Note: the PDK is modified. The flow below ran on ASAP7 with modified .lib files, in which the cells' delays, pin capacitances and power were randomly rescaled. The results are therefore not those of the original ASAP7. The other PDK files (.lef, .gds, wire RC) are unchanged.

<file path="src/rtl/instruction_fetch_unit.sv">
// Fetch stage of the MUSA core: PC, instruction-memory req/ack, valid/ready output to decode,
// and redirect handling (jump, relative branch, call/return through a circular return-address stack).
module instruction_fetch_unit #(
  parameter int ADDR_WIDTH = 16,
  parameter int DATA_WIDTH = 32,
  parameter int RAS_DEPTH  = 8,
  parameter logic [ADDR_WIDTH-1:0] RESET_PC = '0
) (
  input  logic                  clk,
  input  logic                  rst_n,
  output logic                  imem_req,
  output logic [ADDR_WIDTH-1:0] imem_addr,
  input  logic                  imem_ack,
  input  logic [DATA_WIDTH-1:0] imem_rdata,
  output logic [DATA_WIDTH-1:0] instr,
  output logic [5:0]            opcode,
  output logic                  instr_valid,
  input  logic                  instr_ready,
  input  logic                  write_pc,
  input  logic [1:0]            branch,
  input  logic [ADDR_WIDTH-1:0] target,
  input  logic                  push,
  input  logic                  halt,
  output logic                  halted,
  output logic                  ras_err
);

  localparam int PW = $clog2(RAS_DEPTH);
  localparam int CW = PW + 1;

  typedef enum logic [1:0] {
    S_FETCH = 2'd0,
    S_HOLD  = 2'd1,
    S_HALT  = 2'd2
  } state_e;

  state_e                  state_q, state_d;
  logic [ADDR_WIDTH-1:0]   pc_q, pc_d;
  logic                    req_q, req_d;
  logic [ADDR_WIDTH-1:0]   addr_q, addr_d;
  logic [DATA_WIDTH-1:0]   instr_q, instr_d;
  logic                    valid_q, valid_d;
  logic                    halted_q, halted_d;
  logic                    err_q, err_d;
  logic [PW-1:0]           sp_q, sp_d;
  logic [CW-1:0]           cnt_q, cnt_d;
  logic [ADDR_WIDTH-1:0]   ras_q [RAS_DEPTH];

  logic                    ras_we_s;
  logic [PW-1:0]           ras_widx_s;
  logic [ADDR_WIDTH-1:0]   ras_wdata_s;
  logic [ADDR_WIDTH-1:0]   ras_top_s;
  logic                    pop_s;
  logic                    pop_ok_s;
  logic [PW-1:0]           sp_pop_s;
  logic [CW-1:0]           cnt_pop_s;
  logic [ADDR_WIDTH-1:0]   next_pc_s;
  logic                    accept_s;

  assign accept_s  = valid_q & instr_ready;
  assign pop_ok_s  = (cnt_q != {CW{1'b0}});
  assign ras_top_s = ras_q[sp_q - PW'(1)];

  // Redirect target selection; pc_q already holds the incremented (return) address here.
  always_comb begin
    next_pc_s = pc_q;
    pop_s     = 1'b0;
    if (write_pc) begin
      case (branch)
        2'b01:   next_pc_s = target;
        2'b10:   next_pc_s = pc_q + target;
        2'b11: begin
          pop_s     = 1'b1;
          next_pc_s = pop_ok_s ? ras_top_s : RESET_PC;
        end
        default: next_pc_s = pc_q;
      endcase
    end else begin
      next_pc_s = pc_q;
    end
  end

  // Stack position after an optional pop, so a same-cycle push replaces the popped top.
  always_comb begin
    sp_pop_s  = sp_q;
    cnt_pop_s = cnt_q;
    if (pop_s && pop_ok_s) begin
      sp_pop_s  = sp_q - PW'(1);
      cnt_pop_s = cnt_q - CW'(1);
    end else begin
      sp_pop_s  = sp_q;
      cnt_pop_s = cnt_q;
    end
  end

  // Fetch FSM next-state and output logic.
  always_comb begin
    state_d     = state_q;
    pc_d        = pc_q;
    req_d       = req_q;
    addr_d      = addr_q;
    instr_d     = instr_q;
    valid_d     = valid_q;
    halted_d    = halted_q;
    err_d       = err_q;
    sp_d        = sp_q;
    cnt_d       = cnt_q;
    ras_we_s    = 1'b0;
    ras_widx_s  = sp_pop_s;
    ras_wdata_s = pc_q;
    case (state_q)
      S_FETCH: begin
        if (!req_q) begin
          req_d  = 1'b1;
          addr_d = pc_q;
        end else if (imem_ack) begin
          instr_d = imem_rdata;
          valid_d = 1'b1;
          pc_d    = pc_q + ADDR_WIDTH'(1);
          req_d   = 1'b0;
          state_d = S_HOLD;
        end else begin
          req_d = 1'b1;
        end
      end
      S_HOLD: begin
        if (accept_s) begin
          valid_d = 1'b0;
          if (halt) begin
            halted_d = 1'b1;
            state_d  = S_HALT;
          end else begin
            state_d = S_FETCH;
            pc_d    = next_pc_s;
            req_d   = 1'b1;
            addr_d  = next_pc_s;
            sp_d    = sp_pop_s;
            cnt_d   = cnt_pop_s;
            if (pop_s && !pop_ok_s) begin
              err_d = 1'b1;
            end else begin
              err_d = err_q;
            end
            // A push on a full stack wraps over the oldest entry; depth stays saturated.
            if (push) begin
              ras_we_s = 1'b1;
              sp_d     = sp_pop_s + PW'(1);
              if (cnt_pop_s == CW'(RAS_DEPTH)) begin
                err_d = 1'b1;
              end else begin
                cnt_d = cnt_pop_s + CW'(1);
              end
            end else begin
              ras_we_s = 1'b0;
            end
          end
        end else begin
          valid_d = valid_q;
        end
      end
      S_HALT: begin
        req_d    = 1'b0;
        valid_d  = 1'b0;
        halted_d = 1'b1;
      end
      default: begin
        state_d = S_FETCH;
        req_d   = 1'b0;
        valid_d = 1'b0;
      end
    endcase
  end

  // Architectural state registers.
  always_ff @(posedge clk or negedge rst_n) begin
    if (!rst_n) begin
      state_q  <= S_FETCH;
      pc_q     <= RESET_PC;
      req_q    <= 1'b0;
      addr_q   <= RESET_PC;
      instr_q  <= {DATA_WIDTH{1'b0}};
      valid_q  <= 1'b0;
      halted_q <= 1'b0;
      err_q    <= 1'b0;
      sp_q     <= {PW{1'b0}};
      cnt_q    <= {CW{1'b0}};
    end else begin
      state_q  <= state_d;
      pc_q     <= pc_d;
      req_q    <= req_d;
      addr_q   <= addr_d;
      instr_q  <= instr_d;
      valid_q  <= valid_d;
      halted_q <= halted_d;
      err_q    <= err_d;
      sp_q     <= sp_d;
      cnt_q    <= cnt_d;
    end
  end

  // Return-address stack storage.
  always_ff @(posedge clk or negedge rst_n) begin
    if (!rst_n) begin
      for (int i = 0; i < RAS_DEPTH; i++) begin
        ras_q[i] <= RESET_PC;
      end
    end else if (ras_we_s) begin
      ras_q[ras_widx_s] <= ras_wdata_s;
    end
  end

  assign imem_req    = req_q;
  assign imem_addr   = addr_q;
  assign instr       = instr_q;
  assign opcode      = instr_q[DATA_WIDTH-1 -: 6];
  assign instr_valid = valid_q;
  assign halted      = halted_q;
  assign ras_err     = err_q;

endmodule

</file>
<file path="config.mk">
export PLATFORM = asap7
export DESIGN_NAME = instruction_fetch_unit
export DESIGN_NICKNAME = d
export VERILOG_FILES = /design/src/rtl/instruction_fetch_unit.sv
export SDC_FILE = /design/constraint.sdc
export NUM_CORES = 1
export LEC_CHECK = 0
export ABC_AREA = 1
export BUFFER_PORTS_ARGS = -buffer_cell BUFx2_ASAP7_75t_R
export CAP_MARGIN = 15
export CORE_MARGIN = 1.5
export CORE_UTILIZATION = 30
export CORNER = TC
export CTS_BUF_LIST = BUFx2_ASAP7_75t_R BUFx4_ASAP7_75t_R BUFx8_ASAP7_75t_R
export DETAILED_ROUTE_END_ITERATION = 8
export PLACE_DENSITY = 0.5
export SYNTH_ARGS = -nofsm -noshare
export SYNTH_HDL_FRONTEND = slang
export SYNTH_SLANG_ARGS = --single-unit
export TC_NLDM_LIB_FILES = /design/modified/asap7sc7p5t_AO_RVT_TT_nldm_211120.lib /design/modified/asap7sc7p5t_INVBUF_RVT_TT_nldm_220122.lib /design/modified/asap7sc7p5t_OA_RVT_TT_nldm_211120.lib /design/modified/asap7sc7p5t_SIMPLE_RVT_TT_nldm_211120.lib /design/modified/asap7sc7p5t_SEQ_RVT_TT_nldm_220123.lib
</file>
<file path="constraint.sdc">
# times in ps, capacitances in fF
create_clock -name clk -period 410 [get_ports clk]
set_clock_uncertainty 15 [all_clocks]
set_input_delay 82 -clock clk [delete_from_list [all_inputs] [get_ports clk]]
set_output_delay 82 -clock clk [all_outputs]
set_load 5 [all_outputs]
</file>
<file path="asap7_excerpts/config.mk">
# Some lines of asap7/config.mk
# A value set with ?= is a default, which the design's own settings replace.
export DONT_USE_CELLS          = *x1p*_ASAP7* *xp*_ASAP7*
export DONT_USE_CELLS          += SDF* ICG*
export PLACE_DENSITY ?= 0.60
export MIN_ROUTING_LAYER       ?= M2
export MIN_CLK_ROUTING_LAYER   ?= M4
export MAX_ROUTING_LAYER       ?= M7
</file>
<file path="asap7_excerpts/tech.lef">
# Some lines of asap7/lef/asap7_tech_1x_201209.lef
LAYER M1
  TYPE ROUTING ;
  DIRECTION VERTICAL ;
  PITCH 0.036 ;
  WIDTH 0.018 ;
END M1
LAYER M2
  TYPE ROUTING ;
  DIRECTION HORIZONTAL ;
  WIDTH 0.018 ;
  PITCH 0.045 0.036 ;
END M2
LAYER M3
  TYPE ROUTING ;
  DIRECTION VERTICAL ;
  PITCH 0.036 ;
  WIDTH 0.018 ;
END M3
LAYER M4
  TYPE ROUTING ;
  DIRECTION HORIZONTAL ;
  PITCH 0.048 ;
  WIDTH 0.024 ;
END M4
LAYER M5
  TYPE ROUTING ;
  DIRECTION VERTICAL ;
  PITCH 0.048 ;
  WIDTH 0.024 ;
END M5
LAYER M6
  TYPE ROUTING ;
  DIRECTION HORIZONTAL ;
  PITCH 0.064 ;
  WIDTH 0.032 ;
END M6
LAYER M7
  TYPE ROUTING ;
  DIRECTION VERTICAL ;
  PITCH 0.064 ;
  WIDTH 0.032 ;
  TYPE ROUTING ;
  DIRECTION VERTICAL ;
END M7
# Some lines of asap7/lef/asap7sc7p5t_28_R_1x_220121a.lef
SITE asap7sc7p5t
  CLASS CORE ;
  SIZE 0.054 BY 0.270 ;
END asap7sc7p5t
</file>
<file path="asap7_excerpts/setRC.tcl">
# Some lines of asap7/setRC.tcl
# kohm/um and fF/um, for estimates until the routed wires are extracted.
set_layer_rc -layer M2 -resistance 4.62311E-02 -capacitance 1.84542E-01
set_layer_rc -layer M3 -resistance 3.63251E-02 -capacitance 1.53955E-01
set_layer_rc -layer M4 -resistance 2.03083E-02 -capacitance 1.89434E-01
set_layer_rc -layer M5 -resistance 1.93005E-02 -capacitance 1.71593E-01
set_layer_rc -layer M6 -resistance 1.18619E-02 -capacitance 1.76146E-01
set_layer_rc -layer M7 -resistance 1.25311E-02 -capacitance 1.47030E-01
set_wire_rc -signal -resistance 3.23151E-02 -capacitance 1.73323E-01
set_wire_rc -clock -resistance 5.13971E-02 -capacitance 1.44549E-01
</file>
<file path="asap7_excerpts/modified/cells.lib">
/* modified .lib: these are not the original PDK's values */
/* Excerpt of the modified library that the flow read. It holds, for a selection of cell families,
   the type with the most instances after synthesis. It also covers part of the worst setup path
   after layout. Delay tables are given for some arcs of that path, cut to the rows and columns near
   its slews and loads. The other tables are samples, cut to their first index points. Units and
   nominal conditions, the same in each file, are given once. Other cells, attributes and tables are
   omitted. */
/* /design/modified/asap7sc7p5t_AO_RVT_TT_nldm_211120.lib (modified) */
library (asap7sc7p5t_AO_RVT_TT_nldm_211120) {
  delay_model : table_lookup;
  capacitive_load_unit (1,ff);
  leakage_power_unit : "1pW";
  time_unit : "1ps";
  voltage_unit : "1V";
  input_threshold_pct_fall : 50;
  input_threshold_pct_rise : 50;
  nom_voltage : 0.7;
  output_threshold_pct_fall : 50;
  output_threshold_pct_rise : 50;
  slew_lower_threshold_pct_fall : 10;
  slew_lower_threshold_pct_rise : 10;
  slew_upper_threshold_pct_fall : 90;
  slew_upper_threshold_pct_rise : 90;
  lu_table_template (delay_template_7x7_x1) {
    variable_1 : input_net_transition;
    variable_2 : total_output_net_capacitance;
  }
  power_lut_template (power_template_7x7_x1) {
    variable_1 : input_transition_time;
    variable_2 : total_output_net_capacitance;
  }
  cell (AO21x1_ASAP7_75t_R) {
    area : 0.08748;
    leakage_power () {
      value : 70.3731;
    }
    pin (Y) {
      direction : output;
      function : "(A1 * A2) + (B)";
      internal_power () {
        related_pin : "B";
        when : "(!A1 * !A2)";
        rise_power (power_template_7x7_x1) {
          index_1 ("5, 10, 20");
          index_2 ("0.72, 1.44, 2.88");
          values ( \
            "0.114211, 0.118792, 0.122543", \
            "0.109511, 0.113833, 0.117721", \
            "0.104905, 0.108547, 0.113454" \
          );
        }
      }
    }
    pin (A1) {
      direction : input;
      capacitance : 0.556025;
    }
    pin (A2) {
      direction : input;
      capacitance : 0.57002;
    }
    pin (B) {
      direction : input;
      capacitance : 0.570737;
    }
  }
  cell (AO21x2_ASAP7_75t_R) {
    area : 0.10206;
    pin (Y) {
      direction : output;
      function : "(A1 * A2) + (B)";
      timing () {
        related_pin : "A2";
        timing_sense : positive_unate;
        timing_type : combinational;
        cell_rise (delay_template_7x7_x1) {
          index_1 ("40, 80");
          index_2 ("2.88, 5.76");
          values ( \
            "22.4, 26.6117", \
            "27.0934, 31.3435" \
          );
        }
      }
    }
    pin (A1) {
      direction : input;
      capacitance : 0.556339;
    }
    pin (A2) {
      direction : input;
      capacitance : 0.5718;
    }
    pin (B) {
      direction : input;
      capacitance : 0.572446;
    }
  }
}
/* /design/modified/asap7sc7p5t_INVBUF_RVT_TT_nldm_220122.lib (modified) */
library (asap7sc7p5t_INVBUF_RVT_TT_nldm_211120) {
  lu_table_template (delay_template_7x7_x1) {
    variable_1 : input_net_transition;
    variable_2 : total_output_net_capacitance;
  }
  cell (BUFx2_ASAP7_75t_R) {
    area : 0.0729;
    leakage_power () {
      value : 80.4913;
    }
    pin (Y) {
      direction : output;
      function : "A";
    }
    pin (A) {
      direction : input;
      capacitance : 0.774705;
    }
  }
  cell (BUFx3_ASAP7_75t_R) {
    area : 0.08748;
    pin (Y) {
      direction : output;
      function : "A";
      timing () {
        related_pin : "A";
        timing_sense : positive_unate;
        timing_type : combinational;
        cell_rise (delay_template_7x7_x1) {
          index_1 ("40, 80");
          index_2 ("5.76, 11.52");
          values ( \
            "25.217, 31.3778", \
            "30.8553, 37.0209" \
          );
        }
      }
    }
    pin (A) {
      direction : input;
      capacitance : 0.912905;
    }
  }
  cell (INVx1_ASAP7_75t_R) {
    area : 0.04374;
    leakage_power () {
      value : 32.7416;
    }
    pin (Y) {
      direction : output;
      function : "!A";
    }
    pin (A) {
      direction : input;
      capacitance : 0.675722;
    }
  }
  cell (INVx2_ASAP7_75t_R) {
    area : 0.05832;
    pin (Y) {
      direction : output;
      function : "!A";
      timing () {
        related_pin : "A";
        timing_sense : negative_unate;
        timing_type : combinational;
        cell_fall (delay_template_7x7_x1) {
          index_1 ("5, 10, 20");
          index_2 ("1.44, 2.88, 5.76");
          values ( \
            "4.75124, 6.74094, 10.6654", \
            "6.06708, 8.16668, 12.0426", \
            "7.96392, 10.7712, 15.0286" \
          );
        }
      }
    }
    pin (A) {
      direction : input;
      capacitance : 1.30016;
    }
  }
}
/* /design/modified/asap7sc7p5t_OA_RVT_TT_nldm_211120.lib (modified) */
library (asap7sc7p5t_OA_RVT_TT_nldm_211120) {
  lu_table_template (delay_template_7x7_x1) {
    variable_1 : input_net_transition;
    variable_2 : total_output_net_capacitance;
  }
  cell (OAI21x1_ASAP7_75t_R) {
    area : 0.11664;
    leakage_power () {
      value : 56.034;
    }
    pin (Y) {
      direction : output;
      function : "(!A1 * !A2) + (!B)";
      timing () {
        related_pin : "A1";
        timing_sense : negative_unate;
        timing_type : combinational;
        cell_rise (delay_template_7x7_x1) {
          index_1 ("5, 10, 20");
          index_2 ("0.72, 1.44");
          values ( \
            "8.3686, 10.6769", \
            "9.59737, 11.9289", \
            "12.1461, 14.5986" \
          );
        }
      }
    }
    pin (A1) {
      direction : input;
      capacitance : 1.63523;
    }
    pin (A2) {
      direction : input;
      capacitance : 1.40017;
    }
    pin (B) {
      direction : input;
      capacitance : 1.83851;
    }
  }
}
/* /design/modified/asap7sc7p5t_SIMPLE_RVT_TT_nldm_211120.lib (modified) */
library (asap7sc7p5t_SIMPLE_RVT_TT_nldm_211120) {
  lu_table_template (delay_template_7x7_x1) {
    variable_1 : input_net_transition;
    variable_2 : total_output_net_capacitance;
  }
  power_lut_template (power_template_7x7_x1) {
    variable_1 : input_transition_time;
    variable_2 : total_output_net_capacitance;
  }
  cell (AND2x2_ASAP7_75t_R) {
    area : 0.08748;
    leakage_power () {
      value : 59.9144;
    }
    pin (Y) {
      direction : output;
      function : "(A * B)";
    }
    pin (A) {
      direction : input;
      capacitance : 0.488159;
    }
    pin (B) {
      direction : input;
      capacitance : 0.531585;
    }
  }
  cell (AND2x4_ASAP7_75t_R) {
    area : 0.1458;
    pin (Y) {
      direction : output;
      function : "(A * B)";
      timing () {
        related_pin : "B";
        timing_sense : positive_unate;
        timing_type : combinational;
        cell_rise (delay_template_7x7_x1) {
          index_1 ("20, 40, 80");
          index_2 ("23.04, 46.08");
          values ( \
            "31.4908, 47.5959", \
            "35.0763, 51.177", \
            "39.678, 55.839" \
          );
        }
      }
    }
    pin (A) {
      direction : input;
      capacitance : 1.03305;
    }
    pin (B) {
      direction : input;
      capacitance : 0.996281;
    }
  }
  cell (FAx1_ASAP7_75t_R) {
    area : 0.20412;
    leakage_power () {
      value : 103.973;
    }
    pin (CON) {
      direction : output;
      function : "(!A * !B) + (!A * !CI) + (!B * !CI)";
      timing () {
        related_pin : "A";
        timing_sense : negative_unate;
        timing_type : combinational;
        cell_rise (delay_template_7x7_x1) {
          index_1 ("5, 10");
          index_2 ("0.72, 1.44, 2.88");
          values ( \
            "13.7948, 17.8414, 25.8905", \
            "14.9439, 19.0291, 27.0683" \
          );
        }
      }
    }
    pin (SN) {
      direction : output;
      function : "(A * B * !CI) + (A * !B * CI) + (!A * B * CI) + (!A * !B * !CI)";
    }
    pin (A) {
      direction : input;
      capacitance : 2.19235;
    }
    pin (B) {
      direction : input;
      capacitance : 2.39605;
    }
    pin (CI) {
      direction : input;
      capacitance : 1.79335;
    }
  }
  cell (NAND2x1_ASAP7_75t_R) {
    area : 0.08748;
    leakage_power () {
      value : 47.4425;
    }
    pin (Y) {
      direction : output;
      function : "(!A) + (!B)";
      internal_power () {
        related_pin : "B";
        rise_power (power_template_7x7_x1) {
          index_1 ("5, 10");
          index_2 ("0.72, 1.44, 2.88");
          values ( \
            "0.1842, 0.191528, 0.197462", \
            "0.176954, 0.182695, 0.189335" \
          );
        }
      }
    }
    pin (A) {
      direction : input;
      capacitance : 1.49518;
    }
    pin (B) {
      direction : input;
      capacitance : 1.4954;
    }
  }
  cell (NAND2x2_ASAP7_75t_R) {
    area : 0.1458;
    pin (Y) {
      direction : output;
      function : "(!A) + (!B)";
      timing () {
        related_pin : "B";
        timing_sense : negative_unate;
        timing_type : combinational;
        cell_rise (delay_template_7x7_x1) {
          index_1 ("20, 40, 80");
          index_2 ("5.76, 11.52, 23.04");
          values ( \
            "16.189, 24.3872, 40.7393", \
            "21.3583, 29.8284, 46.0325", \
            "29.0457, 39.762, 56.7122" \
          );
        }
      }
    }
    pin (A) {
      direction : input;
      capacitance : 2.9023;
    }
    pin (B) {
      direction : input;
      capacitance : 3.07968;
    }
  }
  cell (NOR2x1_ASAP7_75t_R) {
    area : 0.08748;
    leakage_power () {
      value : 41.852;
    }
    pin (Y) {
      direction : output;
      function : "(!A * !B)";
      timing () {
        related_pin : "B";
        timing_sense : negative_unate;
        timing_type : combinational;
        cell_fall (delay_template_7x7_x1) {
          index_1 ("20, 40");
          index_2 ("0.72, 1.44");
          values ( \
            "10.9812, 13.9441", \
            "14.3616, 18.3999" \
          );
        }
      }
    }
    pin (A) {
      direction : input;
      capacitance : 1.36185;
    }
    pin (B) {
      direction : input;
      capacitance : 1.38336;
    }
  }
  cell (OR3x1_ASAP7_75t_R) {
    area : 0.08748;
    leakage_power () {
      value : 62.2355;
    }
    pin (Y) {
      direction : output;
      function : "(A) + (B) + (C)";
      timing () {
        related_pin : "A";
        timing_sense : positive_unate;
        timing_type : combinational;
        cell_rise (delay_template_7x7_x1) {
          index_1 ("5, 10, 20");
          index_2 ("0.72, 1.44, 2.88");
          values ( \
            "12.6395, 15.5467, 21.0717", \
            "14.2314, 17.1332, 22.6668", \
            "16.9626, 19.8714, 25.4112" \
          );
        }
      }
    }
    pin (A) {
      direction : input;
      capacitance : 0.751216;
    }
    pin (B) {
      direction : input;
      capacitance : 0.702389;
    }
    pin (C) {
      direction : input;
      capacitance : 0.702752;
    }
  }
  cell (TIEHIx1_ASAP7_75t_R) {
    area : 0.04374;
    leakage_power () {
      value : 0.482258;
    }
    pin (H) {
      direction : output;
      function : "1";
    }
  }
  cell (XNOR2x2_ASAP7_75t_R) {
    area : 0.16038;
    leakage_power () {
      value : 149.018;
    }
    pin (Y) {
      direction : output;
      function : "(A * B) + (!A * !B)";
      timing () {
        related_pin : "A";
        timing_sense : positive_unate;
        timing_type : combinational;
        when : "B";
        cell_rise (delay_template_7x7_x1) {
          index_1 ("5, 10");
          index_2 ("1.44, 2.88");
          values ( \
            "20.78, 24.287", \
            "21.8756, 25.3821" \
          );
        }
      }
    }
    pin (A) {
      direction : input;
      capacitance : 0.953202;
    }
    pin (B) {
      direction : input;
      capacitance : 0.921541;
    }
  }
}
/* /design/modified/asap7sc7p5t_SEQ_RVT_TT_nldm_220123.lib (modified) */
library (asap7sc7p5t_SEQ_RVT_TT_nldm_220123) {
  lu_table_template (delay_template_7x7) {
    variable_1 : input_net_transition;
    variable_2 : total_output_net_capacitance;
  }
  power_lut_template (passive_power_template_7x1) {
    variable_1 : input_transition_time;
  }
  cell (DFFASRHQNx1_ASAP7_75t_R) {
    area : 0.37908;
    leakage_power () {
      value : 129.85;
    }
    pin (QN) {
      direction : output;
      function : "IQN";
      timing () {
        related_pin : "CLK";
        timing_sense : non_unate;
        timing_type : rising_edge;
        cell_rise (delay_template_7x7) {
          index_1 ("5, 10, 20");
          index_2 ("5.76, 11.52, 23.04");
          values ( \
            "49.0474, 64.0999, 92.6224", \
            "50.1198, 65.1725, 93.6944", \
            "52.2021, 67.2675, 95.6927" \
          );
        }
      }
    }
    pin (CLK) {
      direction : input;
      capacitance : 0.555479;
      internal_power () {
        when : "(!D * !RESETN * !SETN * !QN)";
        rise_power (passive_power_template_7x1) {
          index_1 ("5, 10, 20");
          values ( \
            "0.19759, 0.19544, 0.191829" \
          );
        }
      }
    }
    pin (D) {
      direction : input;
      capacitance : 0.674015;
    }
    pin (RESETN) {
      direction : input;
      capacitance : 0.887748;
    }
    pin (SETN) {
      direction : input;
      capacitance : 1.29534;
    }
    ff (IQN,IQNN) {
      clear : "!SETN";
      clocked_on : "CLK";
      next_state : "!D";
      preset : "!RESETN";
    }
  }
}
</file>
(results with the modified .lib)
Cells and area after synthesis, for the excerpt's cell types
instances and area
  cell                           count  area (um^2)
  DFFASRHQNx1                    205    77.711
  AO21x1                         163    14.259
  INVx1                          153    6.692
  NAND2x1                        127    11.110
  NOR2x1                         97     8.486
  OAI21x1                        82     9.564
  AND2x2                         77     6.736
  BUFx2                          58     4.228
  XNOR2x2                        13     2.085
  INVx2                          13     0.758
  AND2x4                         9      1.312
  OR3x1                          8      0.700
  BUFx3                          6      0.525
  AO21x2                         5      0.510
  NAND2x2                        4      0.583
  FAx1                           1      0.204
  TIEHIx1                        1      0.044
  types not in the excerpt (25)  333    41.145
  all cells                      1355   186.653

Cell delays on the worst setup path of the routed design
Loads are pin plus wire capacitance. Wire resistance can move a delay away from a plain table lookup.

start of the path
  path kind = register -> register
  launch clock arrival = 67.8 ps

arcs
  cell         pins       edges         input wire delay (ps)  input slew (ps)  load capacitance (fF)  cell delay (ps)
  DFFASRHQNx1  CLK to QN  rise to rise  0.0                    14.0             13.41                  67.6
  NAND2x2      B to Y     rise to fall  5.7                    86.7             15.14                  35.3
  INVx4        A to Y     fall to rise  0.4                    49.0             5.83                   17.8
  NAND2x2      B to Y     rise to fall  1.0                    21.7             7.48                   14.4
  NAND2x2      B to Y     fall to rise  0.8                    23.4             17.03                  31.4
  AO21x2       A2 to Y    rise to rise  3.9                    63.9             4.62                   27.5
  INVx2        A to Y     rise to fall  0.6                    18.4             2.30                   9.1
  NOR2x1       B to Y     fall to rise  0.2                    10.4             2.20                   14.8
  AND2x4       B to Y     rise to rise  0.1                    25.7             30.05                  27.0
  BUFx3        A to Y     rise to rise  18.1                   77.1             8.56                   33.2
  NOR2x1       B to Y     rise to fall  0.5                    24.5             1.26                   14.1
  AOI21x1      B to Y     fall to rise  0.1                    16.0             0.78                   9.1

end of the path
  arrival = 400.4 ps
  required time = 448.6 ps
  slack = 48.2 ps

(results with the modified .lib)
==> metrics.cfg <==
[critical_path]
critPathBufInv=3
crit_slowest_cell=DFFASRHQNx1
r2r_start=sp_q[1]
path_common_cell=NAND2x2
cp_top_family=simple AND/OR/NAND/NOR gates
worstPathArrival_ps=400
required_ps=449
cp-end-kind=flip-flop
reg2reg_slack_ps=48
worstSetupPathType=flip-flop to flip-flop
start_kind=flip-flop
reg2reg_to=ras_q[119]
path_max_fanout=18
reg2regPathDepth=11
cp_cell_sequence=NAND2x2, INVx4, NAND2x2, NAND2x2, AO21x2, INVx2, NOR2x1, AND2x4, BUFx3, NOR2x1, AOI21x1
slowest_delay_ps=68

[detailed_routing]
wl_per_cell_um=2.620
first_iter_violations=313
routed_wirelength_um=4803
post-route-drc-count=0
routed_via_density=7.258
drtPass1Iterations=4
vias=13300
drtAntennaViolNets=0
wl_m2_um=1930
dr_wl_m3_um=2366
top_layer_used=M5
wl_m4_um=335

[synthesis]
synth.area.top_cells=DFFASRHQNx1 42%, AOI21x1 7.9%, AO21x1 7.6%
synth.most_common_cell=DFFASRHQNx1
ys_top_cells_by_count=205 x DFFASRHQNx1, 163 x AO21x1, 153 x INVx1
yosys_warnings=1
ys_ff_latch=205
synth_top_area_cell=DFFASRHQNx1
avgSynthCellArea_um2=0.1378
yosysSeqAreaShare_pct=41.63
synth_cells=1355
synthArstFlopShare_pct=100.0
syn_area_um2=186.7
synth_ff_type=DFFASRHQNx1
synth_top_cell_area_share_pct=41.63
synthDistinctLibCells=42

[sta]
relSlewSlack_pct=34.82
setup_tns_ps=0
worstMarginPinSlew_ps=208.6
post-route-period-util_pct=88.24
rsz0062_at_grt=false
period_minus_slack_ps=361.8
setup_viol=0
fmax_ghz=2.764
hold_viol_final=0
slew_viol_final=0

[floorplan]
die_area_um2=780.8
coreArea_um2=611.6
rows=91
die-height_um=27.94
io-pin-count=115
initial_core_util_pct=30.52
die_w_um=27.94

[cells_and_area]
multi_input_area_um2=92.39
drive_gt1_share_pct=22.47
area_growth_pct=11.54
num_antenna_cells=0
finalInstanceArea_um2=208.2
regArea_um2=77.71
layout.nets=1697
fillers=3006

[hold_path]
hold_class=input port to asynchronous set/reset pin

[global_routing]
grt_pass1_vias=11750
grt_pass1_wl_um=7217
overflow=0
grt_max_degree=61
grtUsageTotal_pct=7.294

[cts]
cts_sinks=205
cts_buffers=22
cts_resized=0
postCtsSetupRepairBufs=0
clk_latency_ps=68
cts_buffer_depth=3
cts-root-buf=BUFx8
clkTransAtPathRegs_ps=15
htreeDepth=1
cts_tree=done
cts_hold_buf=0

[power_and_ir_drop]
p_leak_nw=74.69
pwr_density_cell_nw_per_um2=15310
ir_drop_uv=3778

[place]
place_hpwl_um=3554
place_area_um2=203.1
gp_congestion=0.5826
port_buffers=114

[flow_run]
max_cap_viol_count=0

[outcome]
outcome=completed

==> flip-flops by register name (all words and copies together), names as in the netlist <==
name         count
ras_q          128
instr           32
imem_addr       16
pc_q            16
cnt_q            4
sp_q             3
state_q          2
halted           1
imem_req         1
instr_valid      1
ras_err          1
==> placed cells by master, fill, tap and decap left out, drive strengths merged, types with 8 or more instances in the layout <==
cell type | netlist | layout
AO21 | 168 | 168
BUF | 85 | 167
AND2 | 87 | 87
NAND2 | 131 | 131
AO221 | 9 | 9
AOI22 | 39 | 39
TIEHI | 1 | 205
AND3 | 41 | 41
NOR2 | 98 | 98
OR3 | 8 | 8
INV | 168 | 178
OA211 | 9 | 9
AOI21 | 126 | 126
OA21 | 52 | 52
DFFASRHQN | 205 | 205
XNOR2 | 13 | 13
OAI21 | 82 | 82
==> kinds of logic after synthesis <==
kind of cell,Yosys count,synth area share [%]
AO/OA/AOI/OAI,505,29.80
AND/OR/NAND/NOR,371,17.96
adder cells (fa/ha/maj),1,0.1094
buffers and inverters,253,8.842
flip-flops,205,41.63
other,1,0.02343
XOR/XNOR,19,1.633
==> power breakdown <==
part           internal, W  switching, W
Sequential        0.000645      0.000227
Combinational     0.000687       0.00118
Clock             0.000205      0.000245
==> per-stage QoR <==
stage	instances	utilization [%]	hold slack [ps]	setup slack, ps	total power [W]
floorplan	1559	-	19.53	117.6	0.002432
global placement	1797	33.21	20.99	53.21	0.002747
detailed placement	1797	33.21	20.73	51.87	0.002754
CTS	1833	34.04	19.30	55.82	0.003211
global route	1833	34.04	11.83	32.37	0.003327
finish	1833	34.04	10.19	48.21	0.003188
==> layout make-up <==
class | instances | share of cell area, %
multi-input combinational | 896 | 44.38
sequential | 205 | 37.33
timing repair buffer | 141 | 5.343
tie | 205 | 4.307
inverter | 168 | 3.656
tap | 182 | 2.549
clock buffer | 26 | 2.185
clock inverter | 10 | 0.2521
==> worst max path at each step <==
stage	startpoint	endpoint	slack (ps)	cells after the start
6_report	sp_q[1]	ras_q[119]	48	11
5_1_grt	sp_q[1]	ras_q[105]	32	10
4_1_cts	sp_q[1]	ras_q[119]	56	11
3_5_place_dp	branch[1]	ras_q[105]	52	12
3_3_place_gp	branch[1]	ras_q[3]	53	12
2_1_floorplan	branch[0]	ras_q[5]	118	13
==> routing by layer <==
| layer | vias to the layer above | GRT usage, % |
|---|---|---|
| M7 | - | 0 |
| M6 | 0 | 0 |
| M5 | 0 | 1.786 |
| M4 | 128 | 1.502 |
| M3 | 625 | 14.96 |
| M2 | 7717 | 17.20 |
| M1 | 4834 | - |
No activity file was read; power rests on OpenSTA's default activity.
